==> src/rtl/uart_pkg.sv <==
// Shared UART definitions: receiver FSM encoding, default bit timing, frame result
// record and the parity helper also used by the transmitter.
package uart_pkg;

    localparam int TAKTY_DOMYSLNE = 16;

    localparam logic [2:0] BEZCZYNNY  = 3'd0;
    localparam logic [2:0] START      = 3'd1;
    localparam logic [2:0] DANE       = 3'd2;
    localparam logic [2:0] PARZYSTOSC = 3'd3;
    localparam logic [2:0] STOP       = 3'd4;
    localparam logic [2:0] CZEKAJ_WYS = 3'd5;

    typedef struct packed {
        logic [7:0] slowo;
        logic       blad_parz;
        logic       blad_ramki;
    } wynik_t;

    // Parity bit a transmitter must send: even -> XOR of data, odd -> its inverse.
    function automatic logic bit_parzystosci(input logic [7:0] dane, input logic parzysta);
        return (^dane) ^ ~parzysta;
    endfunction

endpackage

==> src/rtl/uart_zegar_bitu.sv <==
// Bit-period counter: strobes at mid start bit (i_polowa) or once per full bit period,
// restarting from zero whenever i_kasuj is asserted.
module uart_zegar_bitu #(
    parameter int TAKTY_NA_BIT = 16
) (
    input  logic i_clk,
    input  logic i_rst,
    input  logic i_kasuj,
    input  logic i_polowa,
    output logic o_probka
);

    localparam int SZER = $clog2(TAKTY_NA_BIT);
    localparam logic [SZER-1:0] OSTATNI = SZER'(TAKTY_NA_BIT - 1);
    localparam logic [SZER-1:0] POLOWA  = SZER'(TAKTY_NA_BIT / 2 - 1);

    logic [SZER-1:0] r_licznik;

    always_ff @(posedge i_clk) begin
        if (i_rst || i_kasuj) begin
            r_licznik <= '0;
        end else if (r_licznik == OSTATNI) begin
            r_licznik <= '0;
        end else begin
            r_licznik <= r_licznik + 1'b1;
        end
    end

    assign o_probka = (r_licznik == (i_polowa ? POLOWA : OSTATNI));

endmodule

==> src/rtl/uart_odbiornik.sv <==
// UART receiver (8 data bits, optional parity, 1 stop); odebrano pulses (9.5+P)*TAKTY_NA_BIT+S+1
// cycles after the start edge. UART_ODB_SYNC_EN adds a 2-flop input synchroniser (S=2).
module uart_odbiornik
    import uart_pkg::*;
#(
    parameter int TAKTY_NA_BIT = TAKTY_DOMYSLNE
) (
    input  logic       i_clk,
    input  logic       i_rst,
    input  logic       i_wejscie_odb,
    input  logic       i_czy_parz,
    input  logic       i_jaki_parz,
    output logic [7:0] o_slowo_odb,
    output logic       o_odebrano,
    output logic       o_blad_parz,
    output logic       o_blad_ramki,
    output logic       o_odbior
);

    logic       w_linia;
    logic       w_spadek;
    logic       w_probka;
    logic       w_kasuj;
    logic [2:0] w_stan_nast;

    logic [2:0] r_stan;
    logic       r_poprz;
    logic       r_czy_parz;
    logic       r_jaki_parz;
    logic [7:0] r_rej;
    logic [2:0] r_nr_bitu;
    logic       r_bit_parz;
    logic       r_odebrano;
    wynik_t     r_wynik;

`ifdef UART_ODB_SYNC_EN
    logic r_sync1;
    logic r_sync2;

    always_ff @(posedge i_clk) begin
        if (i_rst) begin
            r_sync1 <= 1'b1;
            r_sync2 <= 1'b1;
        end else begin
            r_sync1 <= i_wejscie_odb;
            r_sync2 <= r_sync1;
        end
    end

    assign w_linia = r_sync2;
`else
    assign w_linia = i_wejscie_odb;
`endif

    assign w_spadek = r_poprz & ~w_linia;
    // Counter restarts on every state entry so each sample lands mid-bit.
    assign w_kasuj  = (r_stan == BEZCZYNNY) || (w_stan_nast != r_stan);

    uart_zegar_bitu #(
        .TAKTY_NA_BIT(TAKTY_NA_BIT)
    ) u_zegar (
        .i_clk   (i_clk),
        .i_rst   (i_rst),
        .i_kasuj (w_kasuj),
        .i_polowa(r_stan == START),
        .o_probka(w_probka)
    );

    always_comb begin
        w_stan_nast = r_stan;
        case (r_stan)
            BEZCZYNNY:  if (w_spadek) w_stan_nast = START;
            START:      if (w_probka) w_stan_nast = w_linia ? BEZCZYNNY : DANE;
            DANE:       if (w_probka && (r_nr_bitu == 3'd7)) w_stan_nast = r_czy_parz ? PARZYSTOSC : STOP;
            PARZYSTOSC: if (w_probka) w_stan_nast = STOP;
            STOP:       if (w_probka) w_stan_nast = w_linia ? BEZCZYNNY : CZEKAJ_WYS;
            CZEKAJ_WYS: if (w_linia) w_stan_nast = BEZCZYNNY;
            default:    w_stan_nast = BEZCZYNNY;
        endcase
    end

    always_ff @(posedge i_clk) begin
        if (i_rst) begin
            r_stan      <= BEZCZYNNY;
            r_poprz     <= 1'b1;
            r_czy_parz  <= 1'b0;
            r_jaki_parz <= 1'b0;
            r_rej       <= 8'h00;
            r_nr_bitu   <= 3'd0;
            r_bit_parz  <= 1'b0;
            r_odebrano  <= 1'b0;
            r_wynik     <= '0;
        end else begin
            r_stan     <= w_stan_nast;
            r_poprz    <= w_linia;
            r_odebrano <= 1'b0;
            case (r_stan)
                BEZCZYNNY: begin
                    if (w_spadek) begin
                        r_czy_parz  <= i_czy_parz;
                        r_jaki_parz <= i_jaki_parz;
                        r_nr_bitu   <= 3'd0;
                        r_bit_parz  <= 1'b0;
                    end
                end
                DANE: begin
                    if (w_probka) begin
                        r_rej     <= {w_linia, r_rej[7:1]};
                        r_nr_bitu <= r_nr_bitu + 3'd1;
                    end
                end
                PARZYSTOSC: begin
                    if (w_probka) r_bit_parz <= w_linia;
                end
                STOP: begin
                    if (w_probka) begin
                        r_wynik.slowo      <= r_rej;
                        r_wynik.blad_parz  <= r_czy_parz &&
                                              (r_bit_parz != bit_parzystosci(r_rej, r_jaki_parz));
                        r_wynik.blad_ramki <= ~w_linia;
                        r_odebrano         <= 1'b1;
                    end
                end
                default: ;
            endcase
        end
    end

    assign o_slowo_odb  = r_wynik.slowo;
    assign o_blad_parz  = r_wynik.blad_parz;
    assign o_blad_ramki = r_wynik.blad_ramki;
    assign o_odebrano   = r_odebrano;
    assign o_odbior     = (r_stan != BEZCZYNNY);

endmodule

==> config.mk <==
export PLATFORM = ihp-sg13g2
export DESIGN_NAME = uart_odbiornik
export DESIGN_NICKNAME = d
export VERILOG_FILES = /design/src/rtl/uart_pkg.sv /design/src/rtl/uart_zegar_bitu.sv /design/src/rtl/uart_odbiornik.sv
export SDC_FILE = /design/constraint.sdc
export NUM_CORES = 1
export LEC_CHECK = 0
export BUFFER_PORTS_ARGS = -buffer_cell sg13g2_buf_2
export CELL_PAD_IN_SITES_DETAIL_PLACEMENT = 2
export CELL_PAD_IN_SITES_GLOBAL_PLACEMENT = 2
export CORE_UTILIZATION = 40
export CTS_BUF_LIST = sg13g2_buf_2
export CTS_CLUSTER_DIAMETER = 100
export DETAILED_ROUTE_END_ITERATION = 10
export GPL_TIMING_DRIVEN = 0
export PLACE_DENSITY = 0.8
export SLEW_MARGIN = 20
export SYNTH_ARGS = -nofsm -noshare
export SYNTH_HDL_FRONTEND = slang
export SYNTH_SLANG_ARGS = --single-unit
==> constraint.sdc <==
create_clock -name i_clk -period 1.7 [get_ports i_clk]
set_clock_uncertainty 0.2 [all_clocks]
set_input_delay 0.085 -clock i_clk [delete_from_list [all_inputs] [get_ports i_clk]]
set_output_delay 0.085 -clock i_clk [all_outputs]
set_load 0.03 [all_outputs]
==> ihp-sg13g2_excerpts/config.mk <==
# Some lines of ihp-sg13g2/config.mk
# A value set with ?= is a default, which the design's own settings replace.
export DONT_USE_CELLS += \
sg13g2_lgcp_1 \
sg13g2_sighold \
sg13g2_slgcp_1 \
sg13g2_dfrbp_2
export IO_PLACER_V ?= Metal2
export IO_PLACER_H ?= Metal3
export MIN_ROUTING_LAYER    ?= Metal2
export MAX_ROUTING_LAYER    ?= Metal5
==> ihp-sg13g2_excerpts/tech.lef <==
# Some lines of ihp-sg13g2/lef/sg13g2_tech.lef
LAYER Metal2
  TYPE ROUTING ;
  DIRECTION VERTICAL ;
  PITCH 0.48 ;
  WIDTH 0.20 ;
END Metal2
LAYER Metal3
  TYPE ROUTING ;
  DIRECTION HORIZONTAL ;
  PITCH 0.42 ;
  WIDTH 0.20 ;
END Metal3
LAYER Metal4
  TYPE ROUTING ;
  DIRECTION VERTICAL ;
  PITCH 0.48 ;
  WIDTH 0.20 ;
END Metal4
LAYER Metal5
  TYPE ROUTING ;
  DIRECTION HORIZONTAL ;
  PITCH 0.42 ;
  WIDTH 0.20 ;
END Metal5
# Some lines of ihp-sg13g2/lef/sg13g2_stdcell.lef
SITE CoreSite
  CLASS CORE ;
  SIZE 0.48 BY 3.78 ;
END CoreSite
==> ihp-sg13g2_excerpts/setRC.tcl <==
# Some lines of ihp-sg13g2/setRC.tcl
# Resistance in kohm and capacitance in pF, per um of wire. Final timing uses extracted values instead.
set_layer_rc -layer Metal2 -resistance 2.53519E-03 -capacitance 1.69121E-04
set_layer_rc -layer Metal3 -resistance 1.54329E-03 -capacitance 1.82832E-04
set_layer_rc -layer Metal4 -resistance 6.31424E-04 -capacitance 1.66454E-04
set_layer_rc -layer Metal5 -resistance 6.84051E-04 -capacitance 8.57431E-05
set_wire_rc -signal -resistance 2.07259E-03 -capacitance 1.73072E-04
set_wire_rc -clock -resistance 2.48603E-03 -capacitance 1.44812E-04
==> ihp-sg13g2_excerpts/cells.lib <==
/* Parts of the Liberty data used for synthesis and timing (excerpt, values as in the source).
   Cells: for some kinds of gate, the type with the most instances after synthesis (run 1). It also
   covers part of the worst setup path after synthesis (run 1). Delay tables are given for some arcs
   of that path. Further tables are examples, with their first few index points only. Other cells,
   attributes and tables are omitted. */
/* ihp-sg13g2/lib/sg13g2_stdcell_typ_1p20V_25C.lib */
library (sg13g2_stdcell_typ_1p20V_25C) {
  delay_model : table_lookup;
  capacitive_load_unit (1,pf);
  leakage_power_unit : "1pW";
  time_unit : "1ns";
  voltage_unit : "1V";
  nom_temperature : 25;
  nom_voltage : 1.2;
  operating_conditions (sg13g2_stdcell_typ_1p20V_25C) {
    process : 1;
    temperature : 25;
    voltage : 1.2;
  }
  lu_table_template (TIMING_DELAY_7x7ds1) {
    variable_1 : input_net_transition;
    variable_2 : total_output_net_capacitance;
  }
  power_lut_template (passive_POWER_7x1ds1) {
    variable_1 : input_transition_time;
  }
  cell (sg13g2_a21oi_1) {
    area : 9.072;
    cell_leakage_power : 114.477;
    pin (Y) {
      direction : "output";
      function : "!((A1*A2)+B1)";
    }
    pin (A1) {
      direction : "input";
      capacitance : 0.00301392;
    }
    pin (A2) {
      direction : "input";
      capacitance : 0.00304949;
    }
    pin (B1) {
      direction : "input";
      capacitance : 0.00287829;
    }
  }
  cell (sg13g2_dfrbpq_1) {
    area : 48.9888;
    cell_leakage_power : 510.516;
    pin (Q) {
      direction : "output";
      function : "IQ";
    }
    pin (CLK) {
      direction : "input";
      capacitance : 0.00276968;
      internal_power () {
        rise_power (passive_POWER_7x1ds1) {
          index_1 ("0.0186, 0.0966");
          values ( \
            "0.0110468, 0.0106605" \
          );
        }
      }
    }
    pin (D) {
      direction : "input";
      capacitance : 0.00141962;
    }
    pin (RESET_B) {
      direction : "input";
      capacitance : 0.00508666;
    }
    ff (IQ,IQN) {
      clear : "RESET_B'";
      clocked_on : "CLK";
      next_state : "D";
    }
  }
  cell (sg13g2_nand2_1) {
    area : 7.2576;
    cell_leakage_power : 81.2456;
    pin (Y) {
      direction : "output";
      function : "!(A*B)";
    }
    pin (A) {
      direction : "input";
      capacitance : 0.00288593;
    }
    pin (B) {
      direction : "input";
      capacitance : 0.00297812;
    }
  }
  cell (sg13g2_nand4_1) {
    area : 10.8864;
    pin (Y) {
      direction : "output";
      function : "!(A*B*C*D)";
      timing () {
        related_pin : "D";
        timing_sense : negative_unate;
        timing_type : combinational;
        cell_fall (TIMING_DELAY_7x7ds1) {
          index_1 ("0.0186, 0.0966, 0.174, 0.3294, 0.6408, 1.263, 2.5074");
          index_2 ("0.001, 0.0234, 0.039, 0.0648, 0.108, 0.18, 0.3");
          values ( \
            "0.0829563, 0.26089, 0.383439, 0.585524, 0.924268, 1.4886, 2.429", \
            "0.108794, 0.289985, 0.412895, 0.615797, 0.954387, 1.51909, 2.45905", \
            "0.1265, 0.313436, 0.436884, 0.639755, 0.978807, 1.54337, 2.48389", \
            "0.15249, 0.354015, 0.480567, 0.684932, 1.02435, 1.58912, 2.53059", \
            "0.187634, 0.422377, 0.557601, 0.77073, 1.11463, 1.68012, 2.62139", \
            "0.228723, 0.531543, 0.685669, 0.918641, 1.28188, 1.86062, 2.80524", \
            "0.284925, 0.693449, 0.885356, 1.15815, 1.56272, 2.18255, 3.1595" \
          );
        }
      }
    }
    pin (A) {
      direction : "input";
      capacitance : 0.00287103;
    }
    pin (B) {
      direction : "input";
      capacitance : 0.00301034;
    }
    pin (C) {
      direction : "input";
      capacitance : 0.00302907;
    }
    pin (D) {
      direction : "input";
      capacitance : 0.00299934;
    }
  }
  cell (sg13g2_nor2_1) {
    area : 7.2576;
    cell_leakage_power : 82.9235;
    pin (Y) {
      direction : "output";
      function : "!(A+B)";
    }
    pin (A) {
      direction : "input";
      capacitance : 0.00304068;
    }
    pin (B) {
      direction : "input";
      capacitance : 0.00291906;
    }
  }
  cell (sg13g2_nor3_2) {
    area : 16.3296;
    pin (Y) {
      direction : "output";
      function : "!(A+B+C)";
      timing () {
        related_pin : "B";
        timing_sense : negative_unate;
        timing_type : combinational;
        cell_rise (TIMING_DELAY_7x7ds1) {
          index_1 ("0.0186, 0.0966, 0.174, 0.3294, 0.6408, 1.263, 2.5074");
          index_2 ("0.001, 0.0468, 0.078, 0.1296, 0.216, 0.36, 0.6");
          values ( \
            "0.0646975, 0.269395, 0.406645, 0.633352, 1.01275, 1.64505, 2.69874", \
            "0.0892436, 0.298488, 0.43628, 0.663492, 1.04352, 1.67575, 2.72967", \
            "0.103805, 0.324675, 0.46273, 0.689967, 1.07028, 1.70316, 2.75697", \
            "0.121817, 0.374676, 0.516109, 0.744561, 1.12484, 1.75806, 2.81241", \
            "0.144463, 0.459076, 0.61494, 0.853322, 1.23753, 1.87139, 2.92623", \
            "0.178861, 0.584793, 0.771326, 1.04058, 1.44919, 2.09473, 3.1501", \
            "0.233236, 0.762208, 1.00207, 1.33103, 1.8054, 2.50736, 3.5984" \
          );
        }
      }
    }
    pin (A) {
      direction : "input";
      capacitance : 0.00575969;
    }
    pin (B) {
      direction : "input";
      capacitance : 0.0057518;
    }
    pin (C) {
      direction : "input";
      capacitance : 0.00557185;
    }
  }
}
# The excerpt's cells in the synthesized netlist (run 1)
# synth_cells_by_type
cell,count,area_um2
nand2_1,46,333.8
dfrbpq_1,33,1616.6
a21oi_1,30,272.2
nor2_1,13,94.3
nand4_1,3,32.7
nor3_2,1,16.3
types not in the excerpt (22),73,738.3
total,199,3104.3

# Slew, load and delay along the worst setup path after synthesis (run 1)
# Ideal clock, no wire load.
# synth_launch
kind,reg-to-reg
launch_clk_at_ns,0.0000
# synth_path_arcs
cell,arc,edges,input_slew_ns,load_pF,arc_delay_ns,out_arrival_ns
dfrbpq_1,CLK to Q,rise to rise,0.0000,0.0212,0.2062,0.2062
nand4_1,D to Y,rise to fall,0.0949,0.0063,0.1510,0.3572
buf_4,A to X,fall to fall,0.1118,0.0310,0.1260,0.4831
nor3_2,B to Y,fall to rise,0.0410,0.0307,0.2054,0.6885
nand2_2,B to Y,rise to fall,0.2296,0.0050,0.0894,0.7780
xor2_1,B to X,fall to fall,0.0519,0.0028,0.0993,0.8772
nor3_1,C to Y,fall to rise,0.0438,0.0014,0.0667,0.9440
# synth_capture
arrival_time_ns,0.9440
t_required_ns,1.3706
slack_ns,0.4266

==> impl_metrics.env, run 1 <==
export IMPL_status="finished clean"
export IMPL_drc=0
export IMPL_final_hold_viol_count=0
export IMPL_start_kind="register"
export IMPL_drtIter0Drc=53
export IMPL_p_leak_nw=219.9
export IMPL_htree_levels=3
export IMPL_clk_pin_slew_ns=0.07
export IMPL_die_area_um2=15150
export IMPL_placed_area_um2=3553
export IMPL_drt_wl_total_mm=6.650
export IMPL_arrival_ns=1.60
export IMPL_fp_dieH_um=123.1
export IMPL_io_pins=17
export IMPL_port_buffers=15
export IMPL_syn_cell_area_um2=3104
export IMPL_dp_hpwl_mm=4.889
export IMPL_grt_pass1_vias=1610
export IMPL_die_w_um=123.1
export IMPL_fin_area_um2=3779
export IMPL_slew_headroom=0.9058
export IMPL_clk_path_buf_depth=2
export IMPL_ant_nets=0
export IMPL_worstSetupPathType="register to register"
export IMPL_cts_tree="built"
export IMPL_dr_pass1_iters=6
export IMPL_ys_seq_area_frac=0.5208
export IMPL_num_rows=22
export IMPL_cellPowerDensity_nw_per_um2=386.0
export IMPL_metal4WireLength_um=24
export IMPL_synthToLayoutAreaGrowth_pct=21.74
export IMPL_cp_max_fo=8
export IMPL_clock_root_buffer="buf_2"
export IMPL_drive_above_1_share=0.1393
export IMPL_core_area_um2=7265
export IMPL_synth_seq_cells=33
export IMPL_antenna_found_initial=0
export IMPL_cpPeakStageDelay_ns=0.24
export IMPL_n_tap_cell=0
export IMPL_fmax_mhz=603.8
export IMPL_wl_metal2_mm=3.757
export IMPL_fin_crit_ns=1.656
export IMPL_rsz0062_at_grt="yes"
export IMPL_nets=280
export IMPL_diodes=0
export IMPL_num_fill_cells=498
export IMPL_wl_metal3_mm=2.868
export IMPL_cts_buffers=9
export IMPL_power_mw=1.459
export IMPL_setup_violations=0
export IMPL_numClockSinks=33
export IMPL_drv_fanout=0
export IMPL_wl_per_cell_um=23.75
export IMPL_vias=1504
export IMPL_final_cells=280
export IMPL_peakVddDrop_uv=3006
export IMPL_crit_top_cell="buf_2"
export IMPL_cap_viol_max_count=0
export IMPL_hp_class="register to register"
export IMPL_start_util=0.4273
export IMPL_synth_cells=199
export IMPL_cp_end_kind="register"
export IMPL_report_final_slew_viol_count=0
export IMPL_grt_overflow_total=0
export IMPL_setup_tns_ns=0
export IMPL_cp_required_ns=1.64
export IMPL_dp_slack_ns=-0.03420
export IMPL_dp_cells=257
export IMPL_tightest_slew_ns=0.2362
export IMPL_grt_max_degree=9
export IMPL_worstPathCellList="nand4_1, buf_4, buf_2, or3_2, buf_2, buf_2, o21ai_1, and2_1"
export IMPL_via_per_inst=5.371
export IMPL_cp_slowest_cell="dfrbpq_2"
export IMPL_synth_cell_types=28
export IMPL_grt_pass1_wl_mm=10.63
export IMPL_grt_use_total=0.06290
export IMPL_layout_setup_ws_ns=0.04373
export IMPL_period_share=0.9743
export IMPL_yosys_warnings=1
export IMPL_routabilityCongestion=0.4651
export IMPL_clock_latency_ns=0.26
export IMPL_synth_avg_cell_area_um2=15.60
what timing repair did:
action,CTS,global route
resized for setup,3,3
hold endpoints to repair,9,0
setup buffers,0,3
endpoints found under the setup margin,8,18
hold buffers,4,0
pin swaps,0,2
sequential cells by signal, summed over array words and instances (netlist names):
register / count
o_blad_parz: 1
o_blad_ramki: 1
o_odebrano: 1
o_slowo_odb: 8
r_bit_parz: 1
r_czy_parz: 1
r_jaki_parz: 1
r_nr_bitu: 3
r_poprz: 1
r_rej: 8
r_stan: 3
u_zegar.r_licznik: 4
cell usage in the layout (no fill, tap or decap), types with 4 or more instances in the layout:
cell,count
nand2_1,46
buf_2,31
nor2_1,13
tiehi,33
inv_1,14
nand3_1,7
o21ai_1,8
buf_1,17
dfrbpq_1,32
a21oi_1,30
dlygate4sd3_1,4
xnor2_1,9
worst max-delay path, delay by kind of cell, from the launching register on:
| family | cells | cell delay [ns] |
|---|---|---|
| AO/OA/AOI/OAI | 1 | 0.10 |
| buffers and inverters | 4 | 0.48 |
| flip-flops | 1 | 0.24 |
| AND/OR/NAND/NOR | 3 | 0.51 |
layout make-up:
type                            count  area, um2  area share
Multi-Input combinational cell    147       1361      0.3601
Timing Repair Buffer               33      310.3     0.08209
Clock inverter                      7      38.10     0.01008
Buffer                             11      92.53     0.02448
Clock buffer                        9      81.65     0.02160
Sequential cell                    33       1618      0.4282
Inverter                            7      38.10     0.01008
Tie cell                           33      239.5     0.06337
cells by family (layout without fill, tap and decap cells):
kind of cell | count (synthesis) | in the layout | synth area share
simple gates | 91 | 91 | 0.2431
other cells | 1 | 33 | 0.002338
mux | 1 | 1 | 0.005845
compound gates | 43 | 43 | 0.1297
flops | 33 | 33 | 0.5208
buf+inv | 18 | 67 | 0.04208
xor+xnor | 12 | 12 | 0.05611
per-stage QoR:
step                      utilization  hold slack (ns)
after global routing           0.5202           0.1103
final                          0.5202           0.1020
after CTS                      0.5165           0.1060
after global placement         0.4780          0.05739
after detailed placement       0.4890          0.04055
after floorplan                     -        -0.009243
report_power, final:
group	switching, mW	internal, mW
Sequential	0.00922	1.05
Combinational	0.0549	0.0273
Clock	0.196	0.116
Total	0.261	1.20
routing by layer:
layer	track usage	share of wire
Metal4	0	0.0036
Metal3	0.1002	0.43
Metal5	0	0
Metal2	0.1586	0.56
path summary, 6_finish.rpt:
kind / start / end / slack, ns / cells past startpoint
worst min register to register: o_slowo_odb[0]$_SDFFE_PP0P_ / o_slowo_odb[0]$_SDFFE_PP0P_ / 0.10 / 2
worst min-delay path: o_slowo_odb[0]$_SDFFE_PP0P_ / o_slowo_odb[0]$_SDFFE_PP0P_ / 0.10 / 2
worst max register to register: u_zegar.r_licznik[3]$_SDFF_PP0_ / r_nr_bitu[0]$_SDFFE_PP0P_ / 0.04 / 8
worst max-delay path: u_zegar.r_licznik[3]$_SDFF_PP0_ / r_nr_bitu[0]$_SDFFE_PP0P_ / 0.04 / 8
Yosys cell counts, drive strengths merged:
library cell / instances / area share
xor2: 3 / 0.014
or4: 1 / 0.0053
tiehi: 1 / 0.0023
mux2: 1 / 0.0058
inv: 7 / 0.012
buf: 11 / 0.030
xnor2: 9 / 0.042
nor2: 13 / 0.030
nor4: 4 / 0.014
or2: 4 / 0.012
nor3: 2 / 0.0082
or3: 1 / 0.0047
a21oi: 30 / 0.088
and2: 3 / 0.0088
nand2b: 3 / 0.0088
a21o: 2 / 0.0082
a22oi: 3 / 0.010
nor2b: 3 / 0.0088
nand3: 7 / 0.020
nand4: 3 / 0.011
nand2: 47 / 0.11
dfrbpq: 33 / 0.52
o21ai: 8 / 0.023
Note: power is estimated with default switching activity, not from simulation.
==> inputs of run 2 (changes only) <==
--- a/config.mk
+++ b/config.mk
@@ -14,6 +14,7 @@
 export DETAILED_ROUTE_END_ITERATION = 10
 export GPL_TIMING_DRIVEN = 0
 export PLACE_DENSITY = 0.8
+export RECOVER_POWER = 25
 export SLEW_MARGIN = 20
 export SYNTH_ARGS = -nofsm -noshare
 export SYNTH_HDL_FRONTEND = slang
==> run 2 against run 1 <==
Against the previous run: combinational power is essentially flat; critical path type unchanged; register-to-register slack is essentially flat; wire length shrank 0.45%; critical endpoint unchanged.
==> impl_metrics.env, run 2 (synthesis gave the netlist of run 1 again) <==
export IMPL_status="finished clean"
export IMPL_start_util=0.4273
export IMPL_antenna_found_initial=0
export IMPL_final_cells=280
export IMPL_holdWs_ns=0.09954
export IMPL_grt_use_metal2=0.1586
export IMPL_ant_nets=0
export IMPL_fp_dieH_um=123.1
export IMPL_cellPowerDensity_nw_per_um2=387.9
export IMPL_final_common_cell="nand2_1"
export IMPL_top_usage_layer="Metal2"
export IMPL_clock_root_buffer="buf_2"
export IMPL_fin_crit_ns=1.657
export IMPL_report_final_slew_viol_count=0
export IMPL_fmax_mhz=603.7
export IMPL_grt_max_degree=9
export IMPL_cp_end_kind="register"
export IMPL_vias=1503
export IMPL_metal4WireLength_um=22
export IMPL_r2r_cells=8
export IMPL_arrival_ns=1.60
export IMPL_rsz0062_at_grt="yes"
export IMPL_die_w_um=123.1
export IMPL_placed_area_um2=3553
export IMPL_drive_above_1_share=0.1000
export IMPL_cts_tree="built"
export IMPL_via_per_inst=5.368
export IMPL_fin_util=0.5175
export IMPL_num_rows=22
export IMPL_wl_metal2_mm=3.734
export IMPL_critPathBufInv=4
export IMPL_worstSetupPathType="register to register"
export IMPL_cap_viol_max_count=0
export IMPL_cp_slowest_cell="dfrbpq_2"
export IMPL_n_tap_cell=0
export IMPL_num_fill_cells=503
export IMPL_wl_per_cell_um=23.64
export IMPL_htree_levels=3
export IMPL_p_leak_nw=219.7
export IMPL_drv_fanout=0
export IMPL_dp_slack_ns=-0.03420
export IMPL_hp_class="register to register"
export IMPL_dr_pass1_iters=6
export IMPL_crit_top_cell="buf_2"
export IMPL_start_kind="register"
export IMPL_use_metal4=0
export IMPL_drtIter0Drc=53
export IMPL_die_area_um2=15150
export IMPL_fin_area_um2=3759
export IMPL_metal3_usage=0.1002
export IMPL_final_cell_mix="nand2_1, tiehi, dfrbpq_1"
export IMPL_grt_pass1_vias=1610
export IMPL_io_pins=17
export IMPL_drt_wl_total_mm=6.620
export IMPL_port_buffers=15
export IMPL_dp_cells=257
export IMPL_setup_tns_ns=0
export IMPL_clock_latency_ns=0.26
export IMPL_hold_depth=2
export IMPL_synthToLayoutAreaGrowth_pct=21.10
export IMPL_grt_pass1_wl_mm=10.63
export IMPL_nets=280
export IMPL_dp_hpwl_mm=4.889
export IMPL_wl_metal3_mm=2.863
export IMPL_cts_buffers=9
export IMPL_grt_overflow_total=0
export IMPL_numClockSinks=33
export IMPL_routabilityCongestion=0.4651
export IMPL_drc=0
export IMPL_cp_max_fo=8
export IMPL_final_hold_viol_count=0
export IMPL_setup_violations=0
export IMPL_slew_headroom=0.9058
export IMPL_grt_use_total=0.06290
export IMPL_tightest_slew_ns=0.2362
export IMPL_layout_setup_ws_ns=0.04342
export IMPL_cpPeakStageDelay_ns=0.24
export IMPL_power_mw=1.458
export IMPL_path_delay_family="simple AND/OR/NAND/NOR gates"
export IMPL_period_share=0.9745
export IMPL_clk_path_buf_depth=2
export IMPL_cp_required_ns=1.64
export IMPL_worstPathCellList="nand4_1, buf_4, buf_2, or3_2, buf_2, buf_2, o21ai_1, and2_1"
export IMPL_peakVddDrop_uv=3005
export IMPL_core_area_um2=7265
export IMPL_diodes=0
export IMPL_cp_num_cells=8
export IMPL_clk_pin_slew_ns=0.07
[run 2: cell count changes in the layout (fill, tap and decap cells not counted)]
cell   before  now
buf_2      31   20
buf_1      17   28
[run 2: power breakdown]
part	internal (mW)	switching (mW)
clock	0.116	0.196
combinational	0.0273	0.0546
sequential	1.05	0.00919
total	1.20	0.260
[run 2: cell type report]
class | instances | area, um2 | area share
Sequential cell | 33 | 1618 | 0.4305
Multi-Input combinational cell | 147 | 1361 | 0.3620
Timing Repair Buffer | 33 | 290.3 | 0.07722
Tie cell | 33 | 239.5 | 0.06371
Buffer | 11 | 92.53 | 0.02461
Clock buffer | 9 | 81.65 | 0.02172
Clock inverter | 7 | 38.10 | 0.01014
Inverter | 7 | 38.10 | 0.01014
[run 2: worst paths after layout]
path	startpoint	end	slack, ns
max	u_zegar.r_licznik[3]$_SDFF_PP0_	r_nr_bitu[0]$_SDFFE_PP0P_	0.04
max reg2reg	u_zegar.r_licznik[3]$_SDFF_PP0_	r_nr_bitu[0]$_SDFFE_PP0P_	0.04
min reg2reg	o_slowo_odb[0]$_SDFFE_PP0P_	o_slowo_odb[0]$_SDFFE_PP0P_	0.1
min	o_slowo_odb[0]$_SDFFE_PP0P_	o_slowo_odb[0]$_SDFFE_PP0P_	0.1
[run 2: what timing repair did]
item | 4_1_cts | 5_1_grt
setup buffers | 0 | 3
endpoints found under the setup margin | 8 | 18
hold buffers | 4 | 0
endpoints found under the hold margin | 9 | 0
pin swaps | 0 | 2
resized for setup | 3 | 3
[run 2: layer usage]
metal   part of all wire  vias up
Metal1                 -      812
Metal2              0.56      687
Metal3              0.43        4
Metal4            0.0033        0
Metal5                 0        -
[run 2: worst register-to-register path, stage by stage (launching register included)]
cell and delay, ns:
dfrbpq_2 0.24, nand4_1 0.21, buf_4 0.14, buf_2 0.12, or3_2 0.20, buf_2 0.10
buf_2 0.12, o21ai_1 0.10, and2_1 0.10
